File: config.mk
export PLATFORM = asap7
export DESIGN_NAME = div_issue_ctrl
export DESIGN_NICKNAME = d
export VERILOG_FILES = /design/src/rtl/div_issue_ctrl_pkg.sv /design/src/rtl/div_radix2_step.sv /design/src/rtl/div_issue_ctrl.sv
export SDC_FILE = /design/constraint.sdc
export NUM_CORES = 1
export LEC_CHECK = 0
export ABC_AREA = 1
export BUFFER_PORTS_ARGS = -buffer_cell BUFx2_ASAP7_75t_R
export CAP_MARGIN = 20
export CELL_PAD_IN_SITES_DETAIL_PLACEMENT = 1
export CELL_PAD_IN_SITES_GLOBAL_PLACEMENT = 2
export CORE_ASPECT_RATIO = 1.25
export CORE_UTILIZATION = 41
export CORNER = TC
export CTS_BUF_LIST = BUFx8_ASAP7_75t_R BUFx16f_ASAP7_75t_R
export DETAILED_ROUTE_END_ITERATION = 10
export GPL_ROUTABILITY_DRIVEN = 0
export GPL_TIMING_DRIVEN = 0
export PLACE_DENSITY_LB_ADDON = 0.1
export SETUP_SLACK_MARGIN = 50.0
export SLEW_MARGIN = 5
export SYNTH_ARGS = -nofsm -noshare
export SYNTH_HDL_FRONTEND = slang
export SYNTH_SLANG_ARGS = --single-unit
File: constraint.sdc
# times in ps, capacitances in fF
create_clock -name Clk -period 570 [get_ports Clk]
set_input_delay 28.5 -clock Clk [delete_from_list [all_inputs] [get_ports Clk]]
set_output_delay 28.5 -clock Clk [all_outputs]
set_load 1 [all_outputs]
File: src/rtl/div_issue_ctrl_pkg.sv
// Shared op codes, widths and FSM encoding for the integer divide issue controller.
package div_issue_ctrl_pkg;

    localparam int MIC_OP_W   = 8;
    localparam int ARCH_REG_W = 5;

    // Low bit clear selects a signed op; bit 1 selects the remainder result.
    localparam logic [MIC_OP_W-1:0] DIV_OP_DIVW  = 8'h40;
    localparam logic [MIC_OP_W-1:0] DIV_OP_DIVWU = 8'h41;
    localparam logic [MIC_OP_W-1:0] DIV_OP_MODW  = 8'h42;
    localparam logic [MIC_OP_W-1:0] DIV_OP_MODWU = 8'h43;

    typedef enum logic [2:0] {
        DIV_IDLE,
        DIV_PREP,
        DIV_ITER,
        DIV_FIX,
        DIV_DONE
    } div_state_e;

    function automatic logic op_is_signed(input logic [MIC_OP_W-1:0] op);
        return (op == DIV_OP_DIVW) || (op == DIV_OP_MODW);
    endfunction

    function automatic logic op_is_mod(input logic [MIC_OP_W-1:0] op);
        return (op == DIV_OP_MODW) || (op == DIV_OP_MODWU);
    endfunction

endpackage

File: src/rtl/div_radix2_step.sv
// One radix-2 restoring division iteration: shift {rem,quo} left, trial-subtract the divisor.
module div_radix2_step #(
    parameter int WIDTH_DIV = 32
) (
    input  logic [WIDTH_DIV-1:0] rem_in,
    input  logic [WIDTH_DIV-1:0] quo_in,
    input  logic [WIDTH_DIV-1:0] divisor,
    output logic [WIDTH_DIV-1:0] rem_out,
    output logic [WIDTH_DIV-1:0] quo_out
);

    logic [WIDTH_DIV:0] shifted_rem;
    logic [WIDTH_DIV:0] diff;

    // rem_in < divisor always holds, so one extra bit is enough to see the borrow.
    always_comb begin
        shifted_rem = {rem_in, quo_in[WIDTH_DIV-1]};
        diff        = shifted_rem - {1'b0, divisor};
        if (!diff[WIDTH_DIV]) begin
            rem_out = diff[WIDTH_DIV-1:0];
            quo_out = {quo_in[WIDTH_DIV-2:0], 1'b1};
        end else begin
            rem_out = shifted_rem[WIDTH_DIV-1:0];
            quo_out = {quo_in[WIDTH_DIV-2:0], 1'b0};
        end
    end

endmodule

File: src/rtl/div_issue_ctrl.sv
// Multi-cycle integer divide controller: operand latch, sign handling, early-outs,
// radix-2 iteration sequencing and a writeback hold until the arbiter grants.
module div_issue_ctrl
    import div_issue_ctrl_pkg::*;
#(
    parameter int WIDTH_DIV  = 32,
    parameter int ITER_CNT_W = 6
) (
    input  logic                  Clk,
    input  logic                  Rest,
    input  logic [MIC_OP_W-1:0]   DivMicopcode,
    input  logic                  DivAbleValue,
    input  logic [WIDTH_DIV-1:0]  Dividend,
    input  logic [WIDTH_DIV-1:0]  Divisior,
    input  logic [ARCH_REG_W-1:0] DivWriteBack,
    input  logic                  FlushEn,
    input  logic                  WriteBackAck,
    output logic                  DivIqReq,
    output logic                  DivBusy,
    output logic                  WriteBackValid,
    output logic [WIDTH_DIV-1:0]  WriteBackData,
    output logic [ARCH_REG_W-1:0] WriteBackAddr
);

    div_state_e                   state;
    logic [ITER_CNT_W-1:0]        iter_cnt;
    logic [MIC_OP_W-1:0]          op_q;
    logic signed [WIDTH_DIV-1:0]  a_q;
    logic signed [WIDTH_DIV-1:0]  b_q;
    logic [ARCH_REG_W-1:0]        dst_q;
    logic [WIDTH_DIV-1:0]         div_b_q;
    logic [WIDTH_DIV-1:0]         rem_q;
    logic [WIDTH_DIV-1:0]         quo_q;
    logic                         qneg_q;
    logic                         rneg_q;
    logic                         op_signed;
    logic [WIDTH_DIV-1:0]         abs_a;
    logic [WIDTH_DIV-1:0]         abs_b;
    logic [WIDTH_DIV-1:0]         step_rem;
    logic [WIDTH_DIV-1:0]         step_quo;
    logic [WIDTH_DIV-1:0]         fix_q;
    logic [WIDTH_DIV-1:0]         fix_r;

    // INT_MIN negates to itself, which reads correctly as the unsigned magnitude 2^(W-1).
    function automatic logic [WIDTH_DIV-1:0] magnitude(input logic signed [WIDTH_DIV-1:0] v,
                                                       input logic is_signed);
        return (is_signed && v[WIDTH_DIV-1]) ? $unsigned(-v) : $unsigned(v);
    endfunction

    function automatic logic [WIDTH_DIV-1:0] apply_sign(input logic [WIDTH_DIV-1:0] v,
                                                        input logic neg);
        return neg ? (~v + WIDTH_DIV'(1)) : v;
    endfunction

    assign op_signed = op_is_signed(op_q);
    assign abs_a     = magnitude(a_q, op_signed);
    assign abs_b     = magnitude(b_q, op_signed);
    assign fix_q     = apply_sign(quo_q, qneg_q);
    assign fix_r     = apply_sign(rem_q, rneg_q);

    div_radix2_step #(
        .WIDTH_DIV (WIDTH_DIV)
    ) u_step (
        .rem_in  (rem_q),
        .quo_in  (quo_q),
        .divisor (div_b_q),
        .rem_out (step_rem),
        .quo_out (step_quo)
    );

    // Operand and iteration datapath; control below decides which state is live.
    always_ff @(posedge Clk) begin
        case (state)
            DIV_IDLE: begin
                if (DivAbleValue) begin
                    op_q  <= DivMicopcode;
                    a_q   <= Dividend;
                    b_q   <= Divisior;
                    dst_q <= DivWriteBack;
                end
            end
            DIV_PREP: begin
                div_b_q <= abs_b;
                qneg_q  <= op_signed & (a_q[WIDTH_DIV-1] ^ b_q[WIDTH_DIV-1]);
                rneg_q  <= op_signed & a_q[WIDTH_DIV-1];
                if (abs_b == '0) begin
                    quo_q  <= '1;
                    rem_q  <= a_q;
                    qneg_q <= 1'b0;
                    rneg_q <= 1'b0;
                end else if (abs_a < abs_b) begin
                    quo_q <= '0;
                    rem_q <= abs_a;
                end else begin
                    quo_q <= abs_a;
                    rem_q <= '0;
                end
            end
            DIV_ITER: begin
                rem_q <= step_rem;
                quo_q <= step_quo;
            end
            default: ;
        endcase
    end

    always_ff @(posedge Clk or negedge Rest) begin
        if (!Rest) begin
            state          <= DIV_IDLE;
            DivIqReq       <= 1'b1;
            DivBusy        <= 1'b0;
            WriteBackValid <= 1'b0;
            WriteBackData  <= '0;
            WriteBackAddr  <= '0;
            iter_cnt       <= '0;
        end else if (FlushEn) begin
            state          <= DIV_IDLE;
            DivIqReq       <= 1'b1;
            DivBusy        <= 1'b0;
            WriteBackValid <= 1'b0;
            iter_cnt       <= '0;
        end else begin
            case (state)
                DIV_IDLE: begin
                    if (DivAbleValue) begin
                        state    <= DIV_PREP;
                        DivIqReq <= 1'b0;
                        DivBusy  <= 1'b1;
                    end
                end
                DIV_PREP: begin
                    if ((abs_b == '0) || (abs_a < abs_b)) begin
                        state <= DIV_FIX;
                    end else begin
                        state    <= DIV_ITER;
                        iter_cnt <= ITER_CNT_W'(WIDTH_DIV);
                    end
                end
                DIV_ITER: begin
                    iter_cnt <= iter_cnt - ITER_CNT_W'(1);
                    if (iter_cnt == ITER_CNT_W'(1)) begin
                        state <= DIV_FIX;
                    end
                end
                DIV_FIX: begin
                    WriteBackValid <= 1'b1;
                    WriteBackData  <= op_is_mod(op_q) ? fix_r : fix_q;
                    WriteBackAddr  <= dst_q;
                    state          <= DIV_DONE;
                end
                DIV_DONE: begin
                    if (WriteBackAck) begin
                        WriteBackValid <= 1'b0;
                        DivIqReq       <= 1'b1;
                        DivBusy        <= 1'b0;
                        state          <= DIV_IDLE;
                    end
                end
                default: begin
                    state    <= DIV_IDLE;
                    DivIqReq <= 1'b1;
                    DivBusy  <= 1'b0;
                end
            endcase
        end
    end

endmodule
=== After elaboration in Yosys (flattened, before gate mapping) ===
Index checks and enable logic that the tools add are counted.

* Flip-flop bits (word level): 224
* Input bits: 82
* Output and inout bits: 40
* Word-level logic and storage cells: 91

* Add/sub/neg operators: 6
* Magnitude comparators: 1
* Equality and inequality tests: 13
* Muxes and demuxes: 32
* Bitwise logic cells: 6
* Reductions and logical operators: 17

{| class="wikitable"
|+ Operators with widths
! kind !! number
|-
| $mux 32 || 10
|-
| $pmux 32 s2 || 2
|-
| $add 32x1->32 const B || 2
|-
| $neg 32->32 || 2
|-
| $not 32->32 || 2
|-
| $sub 33x32->33 || 1
|-
| $logic_not 32->1 || 1
|-
| $lt 32x32->1 || 1
|-
| $eq 8x7->1 const B || 3
|-
| $pmux 3 s5 || 1
|-
| $mux 3 || 4
|-
| $mux 6 || 2
|-
| $ne 3x3->1 const B || 4
|-
| $pmux 6 s2 || 1
|-
| $mux 1 || 9
|-
| $reduce_and 2->1 || 4
|-
| $eq 3x2->1 const B || 2
|-
| $eq 6x1->1 const B || 1
|-
| $pmux 1 s3 || 2
|-
| $reduce_and 3->1 || 2
|-
| $reduce_bool 3->1 || 2
|-
| $sub 6x1->6 const B || 1
|-
| $eq 3x1->1 const B || 1
|-
| $eq 3x3->1 const B || 1
|-
| other kinds (10) || 14
|}

=== Depth between registers and ports, before layout ===
* Word-level depth: 9
* Gate-level depth with buffers: 21

=== Hierarchy ===
Synthesis repeated with hierarchy kept, for this count alone.

* Cell total of the unflattened synthesis: 2593
* Area total of the unflattened synthesis: 295.930 um^2

{| class="wikitable"
|+ Modules (own cells, without submodules)
! module !! instances !! cells an instance !! area each (um^2) !! sequential area each (um^2)
|-
| div_issue_ctrl || 1 || 1992 || 236.050 || 69.605
|-
| div_radix2_step || 1 || 601 || 59.880 || 0.000
|}

=== Worst setup path after synthesis ===
OpenSTA, ideal clock, no wires.

* Path kind: reg-to-reg
* From: register b_q[2]
* To: register quo_q[24]
* Setup time: 20.7 ps
* Arrival: 470.4 ps
* Slack: 78.9 ps
* Stages on the path, launching flop included: 18
* Buffers on the path: 1
* Path through: DFFHQNx1 > NAND2x1 > NOR2x2 > NAND2x2 > NOR2x1 > AOI21x1 > NOR2x2 > AOI21x1 > NOR2x2 > XOR2x2 > NAND3x2 > NOR2x2 > NAND2x1 > NAND2x2 > NOR2x2 > BUFx6f > OA21x2 > OAI21x1

* Cells in the longest elaborated chain, start to end: 6

{| class="wikitable"
|+ Ends and longest elaborated chain
! element !! RTL line !! source
|-
| start, declared || div_issue_ctrl.sv:29 || <nowiki>logic signed [WIDTH_DIV-1:0] b_q;</nowiki>
|-
| start signal, assigned || div_issue_ctrl.sv:78 || <nowiki>b_q <= Divisior;</nowiki>
|-
| $neg 32->32 || div_issue_ctrl.sv:47 || <nowiki>return (is_signed && v[WIDTH_DIV-1]) ? $unsigned(-v) : $unsigned(v);</nowiki>
|-
| $mux 32 * || div_issue_ctrl.sv:47 ||
|-
| $lt 32x32->1 || div_issue_ctrl.sv:91 || <nowiki>end else if (abs_a < abs_b) begin</nowiki>
|-
| $mux 32 || div_issue_ctrl.sv:91 ||
|-
| $mux 32 * || div_issue_ctrl.sv:86 || <nowiki>if (abs_b == '0) begin</nowiki>
|-
| $pmux 32 s2 * || div_issue_ctrl.sv:73 || <nowiki>case (state)</nowiki>
|-
| end signal, assigned || div_issue_ctrl.sv:95 || <nowiki>quo_q <= abs_a;</nowiki>
|-
| end signal, assigned || div_issue_ctrl.sv:101 || <nowiki>quo_q <= step_quo;</nowiki>
|-
| end, declared || div_issue_ctrl.sv:33 || <nowiki>logic [WIDTH_DIV-1:0] quo_q;</nowiki>
|}

Mark *: on every way between the ends. The rest lies on a longest branch, timed or not.
A chain may end at the register's enable or synchronous reset.

=== Final worst setup path ===
* From: register op_q[5]
* To: register rem_q[17]

* Cells in the longest elaborated chain, start to end: 8

{| class="wikitable"
|+ Ends and longest elaborated chain
! element !! RTL line !! source
|-
| start, declared || div_issue_ctrl.sv:27 || <nowiki>logic [MIC_OP_W-1:0] op_q;</nowiki>
|-
| start signal, assigned || div_issue_ctrl.sv:76 || <nowiki>op_q <= DivMicopcode;</nowiki>
|-
| $eq 8x7->1 || div_issue_ctrl_pkg.sv:22 || <nowiki>return (op == DIV_OP_DIVW) || (op == DIV_OP_MODW);</nowiki>
|-
| $logic_or 1x1->1 * || div_issue_ctrl_pkg.sv:22 ||
|-
| $logic_and 1x1->1 || div_issue_ctrl.sv:47 ||
|-
| $mux 32 || div_issue_ctrl.sv:47 ||
|-
| $lt 32x32->1 || div_issue_ctrl.sv:91 ||
|-
| $mux 32 || div_issue_ctrl.sv:91 ||
|-
| $mux 32 * || div_issue_ctrl.sv:86 ||
|-
| $pmux 32 s2 * || div_issue_ctrl.sv:73 ||
|-
| end signal, assigned || div_issue_ctrl.sv:88 || <nowiki>rem_q <= a_q;</nowiki>
|-
| end signal, assigned || div_issue_ctrl.sv:93 || <nowiki>rem_q <= abs_a;</nowiki>
|-
| end signal, assigned || div_issue_ctrl.sv:100 || <nowiki>rem_q <= step_rem;</nowiki>
|-
| end, declared || div_issue_ctrl.sv:32 || <nowiki>logic [WIDTH_DIV-1:0] rem_q;</nowiki>
|}

Marks and branches as above.

==> summary by stage <==
Finish
Compared with the post-synthesis result, the final layout area differs by 18.97%. In the final layout, the multi-input gates occupy between 150 and 200 um2. Once layout is complete, the cells apart from fillers number 3,041. 0 antenna diodes ended up in the layout.

The final layout contains 2,903 nets. The share of final-layout standard cells stronger than drive strength 1 is 37.15%. The total area of sequential cells is around 70 um2. The filler cells instantiated in the layout total around 4,700.

Once layout is done, the placed cells without fillers occupy 323.6 um2.

Clocking
The clock passes through at most 3 buffers. In this run the number of H-tree levels came out at 1. The number of clock sinks seen by CTS is 224.

The clock edge transition at the registers on the reported setup and hold paths is 21 ps. TritonCTS built the clock tree. Buffers inserted during clock tree synthesis total 15. The later pin in the worst-skew pair is clocked with a latency of 90 ps. The cell sitting at the root of the clock tree is a BUFx8_ASAP7_75t_R.

STA
The worst relative slew slack is 28.86%. Summed over all failing endpoints, the final setup total negative slack is 0 ps. The final number of setup-violating endpoints is 0. The count of final hold-check violations is 0. The maximum frequency from static timing analysis is roughly 1900 MHz. Setup repair after global routing could not meet its margin everywhere. The count of final max-slew check failures came to 0.

For the finished layout, the period the worst path requires is 518.2 ps. In the finished design, the share of the clock period the worst path needs comes to 90.90%. For the pin with the worst max-slew slack, the measured transition is 227.7 ps. The clock skew is 11.77 ps.

Across all setup checks in the final design, the least slack found is 51.84 ps.

Logic synthesis
The share of the Yosys chip area taken by registers is between 20% and 30%. Dividing the synthesized area by the synthesized cell count gives 0.1183 um2. The distinct cell type count after synthesis is between 40 and 50. The number of warnings issued by yosys is 1. After synthesis the cells add up to 272.0 um2. Summed over all instances, the cell type with the most area after synthesis is DFFHQNx1_ASAP7_75t_R. In the synthesized netlist the async set-or-reset flop fraction comes to between 20% and 30%.

The cell count after synthesis came out at 2,298. Sorting the synthesized cells by area gives the leading types as DFFHQNx1_ASAP7_75t_R 19%, NOR2x1_ASAP7_75t_R 10%, AO21x1_ASAP7_75t_R 7.9%. By count the netlist is led by 315 x NOR2x1_ASAP7_75t_R, 246 x AO21x1_ASAP7_75t_R, 239 x INVx1_ASAP7_75t_R, 224 x NAND2x1_ASAP7_75t_R. The synthesized design contains 224 register bits. The library cell with the highest instance count after synthesis is NOR2x1_ASAP7_75t_R. Among all flip-flop cells after synthesis, the most frequent one is DFFHQNx1_ASAP7_75t_R.

The area fraction of the dominant cell type after synthesis is 18.76%.

Power and ir drop
The cell area power density is between 15,000 and 20,000 mW/mm2. For this design the static power due to leakage is 0.2646 uW. Total power for the finished layout comes to 5442 uW. Across the VDD grid, the largest voltage drop is 0.005587 V.

Place
The placed instances occupy a cell area of roughly 290 um2. Before CTS, the worst setup slack after placement is -22.17 ps. Once placement completed, the tool counted placed cells totaling 2,679. The HPWL after detailed placement is 6.388 mm. The number of buffers added on ports is 121.

Run
The number of violations of the max-capacitance limit is 0.

Critical path
The type of element capturing the critical path is a flop. By startpoint and endpoint, the worst setup path is classified as reg -> reg. The most critical setup path has its startpoint at op_q[5]$_DFFE_PP_. In this run the critical register-to-register path is captured at rem_q[17]$_DFFE_PP_. For the worst setup path, the data required time is ~640 ps. The number of cells on the worst reg-to-reg path is 21.

The sort of element at the start of the critical path is a flop. In this run the register-to-register setup slack is 52 ps. The worst reg2reg path startpoint is op_q[5]$_DFFE_PP_.

Data on the critical path arrives at its endpoint at 591 ps. Of all nets on the critical path, the largest fanout is 7. In this run the worst setup path terminates at rem_q[17]$_DFFE_PP_.

Route
In the detailed route, the total length drawn on M3 is 4.587 mm. The final layout contains routed wiring with a total length of 8.033 mm. The M2 wire length is between 2 and 3 mm. The top routing layer in use is M5.

After detailed routing, the number of remaining DRC violations is 0. The routed layout has between 20,000 and 25,000 vias. The final antenna-violating net count is 0. After the first detailed-routing iteration, the DRC count stood at 220.

The first-pass iteration count of the detailed router is 3. The sum of M4 wire segment lengths after detailed routing is approximately 320 um. After detailed routing, the number of vias per cell comes to 6.947. After detailed routing, the average wire length per cell comes to between 2 and 3 um.

Min path
The worst hold-check path type is in -> async.

Die
The row count is 106. For this configuration, the core starts out at a cell density of 41.31%. The die is 30.79 um tall. The area enclosed by the die boundary is 770.9 um2. The I/O pin count is 122. The area of the core is 658.4 um2. The floorplan die width is 25.04 um.

Run status
The run finished with clean final reports.

Global route
The first global-routing pass estimated 11.70 mm of wire. The via count of the first global-routing pass is 20,350. The largest net degree at the start of global routing is 44. The total congestion overflow after global routing is 0. The total global routing track utilization is 12.28%.
[power by group]
group	internal (uW)	switching (uW)
registers	870	199
clock network	198	184
logic	1780	2210
[sequential cells by signal (all words and copies together) (netlist names), 3 cells and up]
name / cells
WriteBackAddr: 5
WriteBackData: 32
a_q: 32
b_q: 32
div_b_q: 32
dst_q: 5
iter_cnt: 6
op_q: 8
quo_q: 32
rem_q: 32
state: 3
[through the flow]
stage / hold WS, ps / utilization, %
global route: 5.659 / 49.15
global placement: 53.38 / 43.91
floorplan: 1.832 / -
finish: 3.332 / 49.15
detailed placement: 53.57 / 43.91
CTS: 4.939 / 48.07
[worst max-delay path, stage by stage (launching register included)]
cell                  delay [ps]
DFFHQNx1_ASAP7_75t_R          63
INVx1_ASAP7_75t_R             18
NOR2x1_ASAP7_75t_R            19
NAND2x2_ASAP7_75t_R           26
NOR3x2_ASAP7_75t_R            26
BUFx6f_ASAP7_75t_R            26
BUFx6f_ASAP7_75t_R            22
NAND2x1_ASAP7_75t_R           12
XOR2x2_ASAP7_75t_R            30
XNOR2x2_ASAP7_75t_R           37
NAND2x1_ASAP7_75t_R           12
NOR2x1_ASAP7_75t_R            13
AOI21x1_ASAP7_75t_R           19
NOR2x1_ASAP7_75t_R            17
NOR2x1_ASAP7_75t_R            21
NOR2x2_ASAP7_75t_R            22
NOR2x2_ASAP7_75t_R            19
BUFx3_ASAP7_75t_R             22
BUFx6f_ASAP7_75t_R            17
BUFx6f_ASAP7_75t_R            19
AOI21x1_ASAP7_75t_R           15
AOI211x1_ASAP7_75t_R          17
[layer usage]
layer	GRT usage, %	up-vias
M7	0	-
M4	1.422	88
M1	-	8417
M2	25.56	12070
M6	0	0
M5	1.790	0
M3	29.64	555
[timing repair]
action                     in CTS  in global routing
resized for setup              27                 33
setup endpoints to repair      71                 75
setup buffers                  32                 58
hold endpoints to repair      133                  0
pin swaps                      20                 61
cloned                          0                  4
hold buffers                  242                  0
[cell usage in the layout, fill, tap and decap left out, types with 16 or more instances in the layout]
| cell | n |
|---|---|
| BUFx3_ASAP7_75t_R | 90 |
| NOR2x2_ASAP7_75t_R | 19 |
| XNOR2x2_ASAP7_75t_R | 62 |
| BUFx6f_ASAP7_75t_R | 22 |
| NAND2x2_ASAP7_75t_R | 19 |
| AOI21x1_ASAP7_75t_R | 175 |
| AND4x1_ASAP7_75t_R | 16 |
| AO21x1_ASAP7_75t_R | 246 |
| TIEHIx1_ASAP7_75t_R | 49 |
| AOI211x1_ASAP7_75t_R | 27 |
| NOR3x1_ASAP7_75t_R | 17 |
| INVx1_ASAP7_75t_R | 236 |
| DFFASRHQNx1_ASAP7_75t_R | 49 |
| OAI21x1_ASAP7_75t_R | 157 |
| OR3x1_ASAP7_75t_R | 26 |
| OA21x2_ASAP7_75t_R | 82 |
| BUFx2_ASAP7_75t_R | 476 |
| DFFHQNx1_ASAP7_75t_R | 168 |
| NOR2x1_ASAP7_75t_R | 307 |
| AND2x2_ASAP7_75t_R | 112 |
| NAND2x1_ASAP7_75t_R | 216 |
| XOR2x2_ASAP7_75t_R | 95 |
| NAND3x1_ASAP7_75t_R | 23 |
| AND3x1_ASAP7_75t_R | 41 |
[cells by family (layout without fill, tap and decap cells)]
family | Yosys count | after routing | synth area share (%)
buf+inv | 387 | 870 | 8.358
compound gates | 709 | 709 | 28.14
fa+ha+maj | 3 | 3 | 0.1716
simple gates | 815 | 815 | 28.33
other cells | 1 | 49 | 0.01608
xor+xnor | 159 | 159 | 9.387
flops | 224 | 224 | 25.59
[layout make-up]
class / instances / area share [%]
Inverter: 243 / 3.375
Timing Repair inverter: 1 / 0.02704
Tie cell: 49 / 0.6624
Timing Repair Buffer: 456 / 10.93
Clock buffer: 18 / 1.604
Multi-Input combinational cell: 1686 / 55.93
Tap cell: 212 / 1.911
Buffer: 144 / 3.821
Clock inverter: 8 / 0.1938
Sequential cell: 224 / 21.54
[how the worst min path moves through the flow]
stage                       startpoint                             to  slack (ps)  depth (start not counted)
after floorplan                   Rest           DivIqReq$_DFFE_PN1P_           2                          0
after detailed placement   Divisior[8]               b_q[8]$_DFFE_PP_          54                          2
after global placement    Dividend[29]              a_q[29]$_DFFE_PP_          53                          2
after CTS                  Divisior[4]               b_q[4]$_DFFE_PP_           5                          5
final                             Rest  WriteBackData[23]$_DFFE_PN0P_           3                          3
after global routing           FlushEn        iter_cnt[5]$_DFFE_PN0P_           6                          5
Power figures use the tool's default switching activity.
